--- config.mk ---
export PLATFORM = asap7
export DESIGN_NAME = program_memory
export DESIGN_NICKNAME = d
export VERILOG_FILES = /design/src/rtl/program_memory.sv
export SDC_FILE = /design/constraint.sdc
export NUM_CORES = 1
export LEC_CHECK = 0
export ABC_AREA = 1
export BUFFER_PORTS_ARGS = -buffer_cell BUFx2_ASAP7_75t_R
export CAP_MARGIN = 5
export CELL_PAD_IN_SITES_DETAIL_PLACEMENT = 1
export CELL_PAD_IN_SITES_GLOBAL_PLACEMENT = 1
export CORE_MARGIN = 1.5
export CORE_UTILIZATION = 52
export CORNER = BC
export CTS_BUF_LIST = BUFx2_ASAP7_75t_R BUFx4_ASAP7_75t_R BUFx8_ASAP7_75t_R
export DETAILED_ROUTE_END_ITERATION = 12
export HOLD_SLACK_MARGIN = 5.0
export PLACE_DENSITY_LB_ADDON = 0.1
export RECOVER_POWER = 50
export SLEW_MARGIN = 20
export SYNTH_ARGS = -nofsm -noshare
export SYNTH_HDL_FRONTEND = slang
export SYNTH_SLANG_ARGS = --single-unit
--- constraint.sdc ---
# times in ps, capacitances in fF
create_clock -name iclk -period 260 [get_ports iclk]
set_clock_uncertainty 10 [all_clocks]
set_input_delay 26 -clock iclk [delete_from_list [all_inputs] [get_ports iclk]]
set_output_delay 26 -clock iclk [all_outputs]
set_load 2 [all_outputs]
--- src/rtl/program_memory.sv ---
// program_memory
//   Small program/data memory with two write paths: a CPU bus and a program loader.
//   The CPU side latches an address (iaen), then writes through it (iden). odata always
//   shows mem[CPU address].
//   The loader side is a two-state FSM (RUN/LOAD). While it is in LOAD, loader beats
//   fill the memory sequentially from address 0.
//   oload_busy is the FSM state. It is high exactly when the FSM is in LOAD.
//
// Handshake: a loader beat transfers on a rising edge where ild_valid && old_ready.
//   old_ready is driven only from the FSM state, so it never depends on ild_valid.
//   ild_last is meaningful only on a beat that transfers.
//
// Ports
//   iclk, irst_n          clock, asynchronous active-low reset
//   iaen, iden, idata     CPU address latch enable, CPU write enable, CPU bus data
//   odata                 read data = mem[CPU address]
//   iload_req             enter LOAD (ignored while already loading)
//   ild_valid/data/last   loader beat stream
//   old_ready             loader may transfer this cycle
//   oload_busy            high while in LOAD
//   oload_done            one-cycle pulse after the terminating beat
//   oload_count           words written by the current or most recent load
module program_memory #(
  parameter int pDATA_WIDTH   = 8,
  parameter int pADDR_WIDTH   = 4,
  parameter int pREAD_LATENCY = 0
) (
  input  logic                   iclk,
  input  logic                   irst_n,
  input  logic                   iaen,
  input  logic                   iden,
  input  logic [pDATA_WIDTH-1:0] idata,
  output logic [pDATA_WIDTH-1:0] odata,
  input  logic                   iload_req,
  input  logic                   ild_valid,
  input  logic [pDATA_WIDTH-1:0] ild_data,
  input  logic                   ild_last,
  output logic                   old_ready,
  output logic                   oload_busy,
  output logic                   oload_done,
  output logic [pADDR_WIDTH:0]   oload_count
);

  localparam int pMEM_DEPTH = 2 ** pADDR_WIDTH;

  // Elaboration-time parameter guards.
  if (pADDR_WIDTH > pDATA_WIDTH) begin : g_bad_addr_width
    $error("program_memory: pADDR_WIDTH must not exceed pDATA_WIDTH");
  end
  if (pREAD_LATENCY != 0 && pREAD_LATENCY != 1) begin : g_bad_latency
    $error("program_memory: pREAD_LATENCY must be 0 or 1");
  end

  typedef enum logic {
    ST_RUN  = 1'b0,
    ST_LOAD = 1'b1
  } state_t;

  state_t                 state_q;
  state_t                 state_d;
  logic [pDATA_WIDTH-1:0] mem [pMEM_DEPTH];
  logic [pADDR_WIDTH-1:0] cpu_addr;
  logic [pADDR_WIDTH-1:0] ld_ptr;
  logic [pADDR_WIDTH:0]   ld_count;
  logic                   done_q;

  logic start_load;
  logic beat_acc;
  logic beat_term;
  logic cpu_we;
  logic addr_we;

  // CPU-side controls and load start are qualified with RUN.
  // This keeps the CPU side from doing anything during LOAD.
  assign start_load = (state_q == ST_RUN) && iload_req;
  assign cpu_we     = (state_q == ST_RUN) && iden;
  assign addr_we    = (state_q == ST_RUN) && iaen;
  assign beat_acc   = ild_valid && old_ready;

  // A load ends on an explicit last beat, or when the top word is written.
  // The pointer therefore never wraps back over word 0.
  assign beat_term  = beat_acc && (ild_last || (ld_ptr == {pADDR_WIDTH{1'b1}}));

  // FSM state register
  always_ff @(posedge iclk or negedge irst_n) begin
    if (!irst_n) begin
      state_q <= ST_RUN;
    end else begin
      state_q <= state_d;
    end
  end

  // FSM next state and state-derived outputs
  always_comb begin
    state_d    = state_q;
    old_ready  = 1'b0;
    oload_busy = 1'b0;
    case (state_q)
      ST_RUN: begin
        if (iload_req) state_d = ST_LOAD;
      end
      ST_LOAD: begin
        old_ready  = 1'b1;
        oload_busy = 1'b1;
        if (beat_term) state_d = ST_RUN;
      end
      default: state_d = ST_RUN;
    endcase
  end

  // Load pointer and word count. Both clear on the edge that enters LOAD.
  always_ff @(posedge iclk or negedge irst_n) begin
    if (!irst_n) begin
      ld_ptr   <= '0;
      ld_count <= '0;
    end else if (start_load) begin
      ld_ptr   <= '0;
      ld_count <= '0;
    end else if (beat_acc) begin
      ld_count <= ld_count + 1'b1;
      if (ld_ptr != {pADDR_WIDTH{1'b1}}) ld_ptr <= ld_ptr + 1'b1;
    end
  end

  always_ff @(posedge iclk or negedge irst_n) begin
    if (!irst_n) begin
      done_q <= 1'b0;
    end else begin
      done_q <= beat_term;
    end
  end

  // CPU address register. On an edge where iaen and iden are both high, the write
  // uses the address held before that edge.
  always_ff @(posedge iclk or negedge irst_n) begin
    if (!irst_n) begin
      cpu_addr <= '0;
    end else if (addr_we) begin
      cpu_addr <= idata[pADDR_WIDTH-1:0];
    end
  end

  // Memory array.
  // Loader writes happen only in LOAD, and CPU writes only in RUN, so the two
  // write paths never collide.
  always_ff @(posedge iclk or negedge irst_n) begin
    if (!irst_n) begin
      for (int i = 0; i < pMEM_DEPTH; i++) mem[i] <= '0;
    end else if (beat_acc) begin
      mem[ld_ptr] <= ild_data;
    end else if (cpu_we) begin
      mem[cpu_addr] <= idata;
    end
  end

  if (pREAD_LATENCY == 0) begin : g_read_comb
    assign odata = mem[cpu_addr];
  end else begin : g_read_reg
    logic [pDATA_WIDTH-1:0] rd_q;
    always_ff @(posedge iclk or negedge irst_n) begin
      if (!irst_n) begin
        rd_q <= '0;
      end else begin
        rd_q <= mem[cpu_addr];
      end
    end
    assign odata = rd_q;
  end

  assign oload_done  = done_q;
  assign oload_count = ld_count;

endmodule

==> results_dict.tcl, run 1 <==
set metrics [dict create \
    hpwl_um 3430 \
    drt_wl_total_um 5160 \
    overflow 0 \
    drive_above_1_share 0.154 \
    cts_buffers 17 \
    syn_area_per_cell_um2 0.128 \
    wl_m3_um 2690 \
    grt_setup_unrepaired "yes" \
    core_area_um2 370 \
    n_antenna_cell 0 \
    slew_headroom 0.593 \
    r2r-start "state_q" \
    grt_max_degree 68 \
    placement_rows 71 \
    vdd_drop_max_uv 5570 \
    worstHoldStart "ild_data[4]" \
    ys_ff_latch 143 \
    hold_viol 0 \
    internal_power_mw 1.64 \
    clockBufferDepth 2 \
    synth.distinct_cells 26 \
    post-route-drc-count 0 \
    wl_m2_um 1930 \
    crit_required_ps 224 \
    grt_use_total 0.124 \
    final_util 0.589 \
    crit_fanout 5 \
    die_area_um2 498 \
    placed_area_um2 207 \
    dr_wl_m4_um 446 \
    violations "setup timing" \
    htreeDepth 4 \
    worstMarginPinSlew_ps 130 \
    worst_slack_ps -27.8 \
    sequentialPowerShare 0.258 \
    clkLatencyLatePin_ps 63 \
    timing.rr.end "mem[78]" \
    dr.pass1.iters 6 \
    synth_flop_cell "DFFASRHQNx1" \
    clockRootBuffer "BUFx4" \
    area_growth_pct 12.1 \
    drt_iter0_drc 278 \
    worstHoldEndpoint "mem[4]" \
    fp.dieW_um 22.3 \
    path_clk_slew_ps 14 \
    max_cap_violations 0 \
    cts_tree "built" \
    p_comb_frac 0.533 \
    fin_crit_ps 288 \
    gp_congestion 0.576 \
    cp_slowest_stage_delay_ps 54 \
    p_per_area_nw_per_um2 15100 \
    num_vias 14000 \
    synthCells 1515 \
    wire_per_inst_um 2.72 \
    syn_area_um2 194 \
    ff2ff_path_depth 6 \
    hold_depth 3 \
    regToRegSetupSlack_ps 2 \
    critPathSlowestCell "DFFASRHQNx1" \
    hp-class "in -> reg" \
    p_sw_frac 0.499 \
    clock-sinks 143 \
    final_area_um2 218 \
    start_util 0.525 \
    detailedPlace.worstSlack_ps 6.73 \
    nets 1767 \
    outcome "finished, violations left" \
    p_clk_frac 0.209 \
    period_share 1.11 \
    synth_warnings 1 \
    die_y_um 22.3 \
    leakage_nw 121 \
    numPortBuffers 38 \
    synthArstFlopShare 1.00 \
    crit_arrival_ps 252 \
    crit_path_frequent_cell "NOR2x1" \
    layoutNonFillerInstCount 1898 \
    slew_violations 0 \
    dp.cells 1817 \
    timing_worst_setup_path_type "reg -> out" \
    vias_per_cell 7.39 \
    first_global_vias 12700 \
    ios 39 \
    grt_first_pass_wirelength_um 7630 \
    crit_chain "INVx4 > NAND2x2 > BUFx6f > NOR2x1 > NOR2x1 > AOI21x1 > NOR2x1 > NAND2x1 > BUFx3" \
    ys_seq_area_frac 0.279 \
    p_total_mw 3.28 \
    max_clock_freq_ghz 3.47 \
    ant_nets 0 \
    p_sw_mw 1.63 \
    worstSetupEndpointType "primary output" \
    worst_setup_path_start_kind "register" \
    setup_viol 8 \
]
[stage by stage]
step           hold WS (ps)  TNS (ps)
3_3_place_gp           32.8         0
5_1_grt                7.08      -286
4_1_cts                5.40      -199
3_5_place_dp           31.9         0
6_report               8.84      -213
2_1_floorplan        -0.903         0
[Yosys cell counts, types with 20 or more instances]
cell / number / area, um^2
AOI21x1: 49 / 5.72
NOR3x1: 21 / 3.37
NOR2x2: 30 / 4.37
NAND3x1: 242 / 38.8
AND3x1: 20 / 1.75
AOI22x1: 40 / 5.83
DFFASRHQNx1: 143 / 54.2
BUFx2: 66 / 4.81
NAND2x1: 508 / 44.4
INVx1: 154 / 6.74
NOR2x1: 122 / 10.7
OAI21x1: 41 / 4.78
[worst max-delay path by stage]
stage / from / slack, ps / end
2_1_floorplan: cpu_addr[1] / 27 / odata[0]
3_3_place_gp: state_q / 10 / mem[94]
3_5_place_dp: cpu_addr[1] / 7 / mem[58]
4_1_cts: cpu_addr[0] / -27 / odata[5]
5_1_grt: cpu_addr[1] / -38 / odata[3]
6_report: cpu_addr[1] / -28 / odata[7]
[sequential cells by signal, indices dropped and copies added (netlist names)]
register     count
ld_ptr           4
cpu_addr         4
oload_done       1
oload_count      5
mem            128
state_q          1
[logic make-up after synthesis]
kind of cell    count (synthesis)  share of synthesized area
other cells                     1                   0.000225
compound gates                143                     0.0902
flops                         143                      0.279
simple gates                  970                      0.551
buf+inv                       258                     0.0795
[area by class of cell]
type	count	area, um^2
Fill cell	2749	152
Clock buffer	21	3.30
Inverter	162	7.35
Timing Repair Buffer	162	16.3
Clock inverter	10	0.787
Multi-Input combinational cell	1115	125
Tap cell	142	4.14
Tie cell	143	6.25
Sequential cell	143	54.2
[routing by layer]
metal,vias up,part of all wire,GRT usage
M1,5081,-,-
M2,8086,0.37,0.291
M3,791,0.52,0.265
M4,69,0.086,0.0203
M5,0,0.018,0.0238
M6,0,0,0
M7,-,0,0
[cells in the final DEF, fill, tap and decap left out]
| master | Yosys | final |
|---|---|---|
| BUFx3 | 19 | 78 |
| OR4x1 | 1 | 1 |
| DFFASRHQNx1 | 143 | 143 |
| NOR3x1 | 21 | 21 |
| BUFx12f | 2 | 6 |
| TIEHIx1 | 1 | 143 |
| INVx1 | 154 | 154 |
| INVx4 | 2 | 2 |
| BUFx8 | 0 | 17 |
| OA21x2 | 3 | 3 |
| AO21x1 | 10 | 10 |
| BUFx6f | 4 | 23 |
| BUFx2 | 66 | 54 |
| BUFx24 | 0 | 1 |
| BUFx4 | 0 | 1 |
| NOR2x1 | 122 | 112 |
| OAI21x1 | 41 | 41 |
| NOR2x2 | 30 | 40 |
| NAND2x2 | 19 | 19 |
| AND3x1 | 20 | 20 |
| AND2x2 | 6 | 5 |
| AOI22x1 | 40 | 40 |
| INVx5 | 0 | 2 |
| AOI21x1 | 49 | 49 |
| NAND3x1 | 242 | 242 |
| NAND2x1 | 508 | 510 |
| AND2x4 | 1 | 2 |
| BUFx4f | 5 | 3 |
| INVx8 | 0 | 1 |
| INVx3 | 1 | 8 |
| INVx2 | 5 | 5 |
[worst max-delay path, delay by kind of cell, from the launching register on]
kind	cells	cell delay [ps]
buffers and inverters	3	50
AND/OR/NAND/NOR	5	61
AO/OA/AOI/OAI	1	16
flip-flops	1	54
[power groups by stage]
stage	registers, mW	logic (mW)	clock network, mW
6_report	0.846	1.75	0.687
5_1_grt	0.853	1.81	0.719
4_1_cts	0.846	1.72	0.691
3_5_place_dp	0.862	1.58	0
3_3_place_gp	0.861	1.57	0
2_1_floorplan	0.823	1.37	0
[what timing repair did]
action / CTS / global route
gates cloned: 7 / 1
hold buffers: 17 / 0
pin swaps: 21 / 13
setup buffers: 21 / 5
endpoints found under the setup margin: 8 / 121
resized for setup: 45 / 15
endpoints found under the hold margin: 48 / 0
(Power assumes the default switching activity.)
==> inputs of run 2 (changes only) <==
--- a/config.mk
+++ b/config.mk
@@ -11,13 +11,14 @@
 export CELL_PAD_IN_SITES_DETAIL_PLACEMENT = 1
 export CELL_PAD_IN_SITES_GLOBAL_PLACEMENT = 1
 export CORE_MARGIN = 1.5
-export CORE_UTILIZATION = 52
+export CORE_UTILIZATION = 45
 export CORNER = BC
 export CTS_BUF_LIST = BUFx2_ASAP7_75t_R BUFx4_ASAP7_75t_R BUFx8_ASAP7_75t_R
 export DETAILED_ROUTE_END_ITERATION = 12
 export HOLD_SLACK_MARGIN = 5.0
 export PLACE_DENSITY_LB_ADDON = 0.1
 export RECOVER_POWER = 50
+export SKIP_CTS_REPAIR_TIMING = 1
 export SLEW_MARGIN = 20
 export SYNTH_ARGS = -nofsm -noshare
 export SYNTH_HDL_FRONTEND = slang
==> run 2 against run 1 <==
The run still ends with setup timing unresolved; total power decreased by 1.1%; fmax decreased by 1.3%; die area increased by 13%; critical path depth increased by 1; utilization decreased by 7.8 points; worst hold slack improved by 0.16 ps; flip-flop and latch count unchanged; largest power group unchanged; global-route usage decreased by 1.1 points; sequential power about the same; first-iteration DRC count decreased by 13%; critical path type unchanged; count of clock-buffer cells in the layout increased by 4.
==> results_dict.tcl, run 2 (synthesis results as in run 1) <==
set metrics [dict create \
    wl_m3_um 2690 \
    gp_congestion 0.579 \
    drt_iter0_drc 241 \
    worstHoldEndpoint "mem[0]" \
    fin_crit_ps 292 \
    numPortBuffers 38 \
    register_area_um2 54.2 \
    timing_worst_setup_path_type "reg -> out" \
    first_global_vias 12600 \
    top_register "mem" \
    dp.cells 1832 \
    violations "setup timing" \
    n_antenna_cell 0 \
    ios 39 \
    fp.dieW_um 23.8 \
    die_area_um2 565 \
    cp_slowest_stage_delay_ps 43 \
    outcome "finished, violations left" \
    num_vias 13900 \
    grt_setup_unrepaired "yes" \
    dr_wl_m4_um 354 \
    period_share 1.12 \
    post-route-drc-count 0 \
    leakage_nw 120 \
    crit_chain "BUFx6f > BUFx6f > NAND2x2 > BUFx3 > NOR2x1 > NOR2x1 > AOI21x1 > NOR2x1 > NAND2x1 > BUFx2" \
    crit_arrival_ps 256 \
    clockBufferDepth 2 \
    max_cap_violations 0 \
    vias_per_cell 7.26 \
    p_per_area_nw_per_um2 14900 \
    r2r-start "state_q" \
    crit_required_ps 224 \
    wire_per_inst_um 2.78 \
    clkLatencyLatePin_ps 64 \
    mostFrequentLayoutCell "NAND2x1" \
    ff2ff_path_depth 6 \
    htreeDepth 4 \
    clock-sinks 143 \
    grt_max_degree 38 \
    worstMarginPinSlew_ps 165 \
    crit_path_frequent_cell "NOR2x1" \
    largest_reg_flops 128 \
    core_area_um2 426 \
    nets 1771 \
    worst_setup_path_start_kind "register" \
    grt_use_total 0.113 \
    hpwl_um 3590 \
    hold_viol 0 \
    area_growth_pct 11.8 \
    path_clk_slew_ps 13 \
    worstSetupEndpointType "primary output" \
    grt_first_pass_wirelength_um 7710 \
    slew_violations 0 \
    layoutNonFillerInstCount 1908 \
    ant_nets 0 \
    final_util 0.510 \
    layout_common_cells "NAND2x1 (508), NAND3x1 (242), INVx1 (153), DFFASRHQNx1 (143), TIEHIx1 (143)" \
    hp-class "in -> reg" \
    drive_above_1_share 0.158 \
    setup_viol 8 \
    slew_headroom 0.485 \
    regToRegSetupSlack_ps 5 \
    die_y_um 23.8 \
    hold_ws_ps 9.00 \
    hold_depth 3 \
    multi_input_area_um2 125 \
    num-fill-cells 3007 \
    placement_rows 76 \
    cts_buffers 17 \
    crit_fanout 7 \
    wl_m2_um 2200 \
    worstHoldStart "ild_data[0]" \
    vdd_drop_max_uv 5860 \
    timing.rr.end "mem[125]" \
    overflow 0 \
    worst_slack_ps -31.8 \
    max_clock_freq_ghz 3.43 \
    start_util 0.456 \
    drt_wl_total_um 5300 \
    critPathSlowestCell "DFFASRHQNx1" \
    clockRootBuffer "BUFx4" \
    cts_tree "built" \
    dr.pass1.iters 3 \
]
-- run 2: cell types whose count changed in the layout (fill, tap and decap cells not counted), moves of 3 or more --
cell	previous run	this run
NOR2x1	112	107
NOR2x2	40	45
INVx2	5	8
BUFx6f	23	19
BUFx12f	6	2
INVx3	8	1
BUFx2	54	67
-- run 2: how the worst max path moves through the flow --
stage	slack, ps	startpoint	endpoint	cells past startpoint
6_report	-32	cpu_addr[0]	odata[2]	10
4_1_cts	-53	cpu_addr[1]	odata[0]	8
3_5_place_dp	8	state_q	mem[93]	6
2_1_floorplan	27	cpu_addr[1]	odata[0]	10
3_3_place_gp	7	state_q	mem[90]	6
5_1_grt	-44	cpu_addr[1]	odata[0]	10
-- run 2: critical path, delay by kind of cell, from the launching register on --
kind                   cells  cell delay [ps]
DFF                        1               43
buffers and inverters      4               71
AOI/OAI and AO/OA          1               17
and+or+nand+nor            5               57
-- run 2: power by group --
| group | internal [mW] | total [mW] | switching, mW |
|---|---|---|---|
| registers | 0.753 | 0.845 | 0.0913 |
| logic | 0.523 | 1.72 | 1.20 |
| clock network | 0.368 | 0.678 | 0.310 |
-- run 2: layout make-up --
| cell class | instances | area share |
|---|---|---|
| tie cells | 143 | 0.0288 |
| multi-input cells | 1113 | 0.578 |
| well taps | 152 | 0.0204 |
| clock buffers | 25 | 0.0175 |
| inverters | 162 | 0.0338 |
| clock inverters | 2 | 0.000537 |
| flip-flops and latches | 143 | 0.250 |
| repair buffers | 168 | 0.0717 |
-- run 2: per-layer routing --
metal | track usage | part of all wire | up-vias
M1 | - | - | 5083
M2 | 0.272 | 0.41 | 8130
M3 | 0.233 | 0.51 | 596
M4 | 0.0276 | 0.067 | 51
M5 | 0.0175 | 0.012 | 0
M6 | 0 | 0 | 0
M7 | 0 | 0 | -
-- run 2: metrics by stage --
stage          power [mW]  TNS [ps]  setup WS [ps]  instance area [um^2]
6_report             3.24      -238          -31.8                   217
5_1_grt              3.35      -337          -43.9                   217
4_1_cts              3.14      -410          -52.8                   211
3_5_place_dp         2.46         0           7.79                   207
3_3_place_gp         2.45         0           6.97                   207
2_1_floorplan        2.19         0           27.4                   200
==> inputs of run 3 (changes only) <==
--- a/config.mk
+++ b/config.mk
@@ -8,13 +8,14 @@
 export ABC_AREA = 1
 export BUFFER_PORTS_ARGS = -buffer_cell BUFx2_ASAP7_75t_R
 export CAP_MARGIN = 5
-export CELL_PAD_IN_SITES_DETAIL_PLACEMENT = 1
+export CELL_PAD_IN_SITES_DETAIL_PLACEMENT = 0
 export CELL_PAD_IN_SITES_GLOBAL_PLACEMENT = 1
 export CORE_MARGIN = 1.5
 export CORE_UTILIZATION = 45
 export CORNER = BC
 export CTS_BUF_LIST = BUFx2_ASAP7_75t_R BUFx4_ASAP7_75t_R BUFx8_ASAP7_75t_R
 export DETAILED_ROUTE_END_ITERATION = 12
+export GPL_TIMING_DRIVEN = 0
 export HOLD_SLACK_MARGIN = 5.0
 export PLACE_DENSITY_LB_ADDON = 0.1
 export RECOVER_POWER = 50
==> run 3 against run 2 <==
The flow still finishes with violations (setup timing); critical path type unchanged; via count up 0.69%; count of clock-buffer cells in the layout down 1; wire length down 0.77%; setup slack worse by 13 ps; total power up 1.5%; critical path depth up 1; non-clock buffer count up 44; clock power up 3.4%; sequential power down 3.3%; global-route usage down 0.19 points; critical endpoint is now odata[3]; die area unchanged; first-iteration DRC count down 8.7%.
==> results_dict.tcl, run 3 (synthesis results as in run 1) <==
set metrics [dict create \
    r2r-start "cpu_addr[1]" \
    period_share 1.17 \
    outcome "finished, violations left" \
    hold_viol 0 \
    vias_per_cell 7.13 \
    num_vias 14000 \
    worst_setup_path_start_kind "register" \
    final_util 0.517 \
    mostFrequentLayoutCell "NAND2x1" \
    p_clk_frac 0.213 \
    layout_common_cells "NAND2x1 (508), NAND3x1 (242), INVx1 (154), DFFASRHQNx1 (143), TIEHIx1 (143)" \
    dr.pass1.iters 4 \
    dp.cells 1833 \
    first_global_vias 11700 \
    max_clock_freq_ghz 3.28 \
    top_register "mem" \
    worstSetupEndpointType "primary output" \
    setup_tns_ps -346 \
    cts_buffers 17 \
    ios 39 \
    p_comb_frac 0.539 \
    regToRegSetupSlack_ps 4 \
    htreeDepth 4 \
    numPortBuffers 22 \
    core_area_um2 426 \
    grt_first_pass_wirelength_um 7470 \
    crit_required_ps 224 \
    wl_m3_um 2550 \
    start_util 0.456 \
    leakage_nw 120 \
    final_area_um2 220 \
    largest_reg_flops 128 \
    cts_tree "built" \
    p_per_area_nw_per_um2 15000 \
    worst_slack_ps -44.5 \
    placement_rows 76 \
    n_antenna_cell 0 \
    slew_headroom 0.308 \
    drive_above_1_share 0.180 \
    timing.rr.end "mem[107]" \
    gp_congestion 0.590 \
    wire_per_inst_um 2.69 \
    fin_crit_ps 304 \
    vdd_drop_max_uv 5550 \
    dr_wl_m4_um 408 \
    ff2ff_path_depth 10 \
    drt_wl_total_um 5260 \
    internal_power_mw 1.66 \
    grt_max_degree 56 \
    hp-class "in -> reg" \
    drt_iter0_drc 220 \
    p_sw_mw 1.63 \
    worstHoldEndpoint "mem[41]" \
    grt_setup_unrepaired "yes" \
    hold_ws_ps 8.40 \
    placed_area_um2 207 \
    worstHoldStart "ild_data[1]" \
    clock-sinks 143 \
    die_y_um 23.8 \
    p_sw_frac 0.495 \
    timing_worst_setup_path_type "reg -> out" \
    grt_use_total 0.111 \
    violations "setup timing" \
    sequentialPowerShare 0.248 \
    hold_depth 6 \
    wl_m2_um 2180 \
    ant_nets 0 \
    crit_fanout 8 \
    overflow 0 \
    clockRootBuffer "BUFx4" \
    hpwl_um 3740 \
    max_cap_violations 0 \
    worstMarginPinSlew_ps 222 \
    slew_violations 0 \
    nets 1815 \
    fp.dieW_um 23.8 \
    clockBufferDepth 2 \
    area_growth_pct 13.4 \
    path_clk_slew_ps 13 \
    setup_viol 8 \
    post-route-drc-count 0 \
    crit_arrival_ps 268 \
    die_area_um2 565 \
    layoutNonFillerInstCount 1956 \
    clkLatencyLatePin_ps 64 \
]
==> run 3: cell count changes in the layout (fill, tap and decap cells not counted), sizes merged <==
cell / before / now
INV: 164 / 169
BUF: 193 / 236
==> run 3: worst max-delay path, cell delays in order (launching register included) <==
cell	delay (ps)
DFFASRHQNx1	43
BUFx6f	19
INVx5	8
BUFx12f	13
NAND2x2	13
BUFx6f	22
NOR2x2	10
NOR2x1	11
AOI21x1	15
NOR2x1	13
NAND2x1	9
BUFx3	14
==> run 3: cell type report <==
cell class                 instances  area [um^2]
inverter                         162         7.30
timing repair buffer             116         9.29
tap                              152         4.43
buffer                            96         9.10
sequential                       143         54.2
tie                              143         6.25
multi-input combinational       1113          125
fill                            2368          205
clock buffer                      24         3.72
clock inverter                     7        0.437
==> run 3: how the worst max path moves through the flow <==
| stage | startpoint | endpoint | slack, ps | cells past startpoint |
|---|---|---|---|---|
| 2_1_floorplan | cpu_addr[1] | odata[0] | 27 | 10 |
| 3_3_place_gp | cpu_addr[1] | odata[5] | -22 | 11 |
| 3_5_place_dp | cpu_addr[1] | odata[5] | -24 | 11 |
| 4_1_cts | cpu_addr[1] | odata[5] | -96 | 11 |
| 5_1_grt | cpu_addr[0] | odata[1] | -56 | 11 |
| 6_report | cpu_addr[1] | odata[3] | -44 | 11 |
==> run 3: power by group through the flow <==
stage | Combinational (mW) | Sequential (mW) | Clock (mW)
final | 1.77 | 0.817 | 0.701
after global routing | 1.83 | 0.824 | 0.741
after CTS | 1.62 | 0.816 | 0.713
after detailed placement | 1.61 | 0.830 | 0
after global placement | 1.60 | 0.830 | 0
after floorplan | 1.37 | 0.823 | 0
==> run 3: metrics by stage <==
stage / setup WS [ps] / power (mW)
CTS: -95.7 / 3.15
global placement: -22.3 / 2.43
global route: -55.5 / 3.40
floorplan: 27.4 / 2.19
detailed placement: -23.8 / 2.44
finish: -44.5 / 3.29
==> run 3: routing by layer <==
layer  global-route usage  share of wire
M7                      0              0
M2                  0.276           0.41
M4                 0.0285          0.078
M3                  0.215           0.48
M6                      0              0
M5                 0.0270          0.024
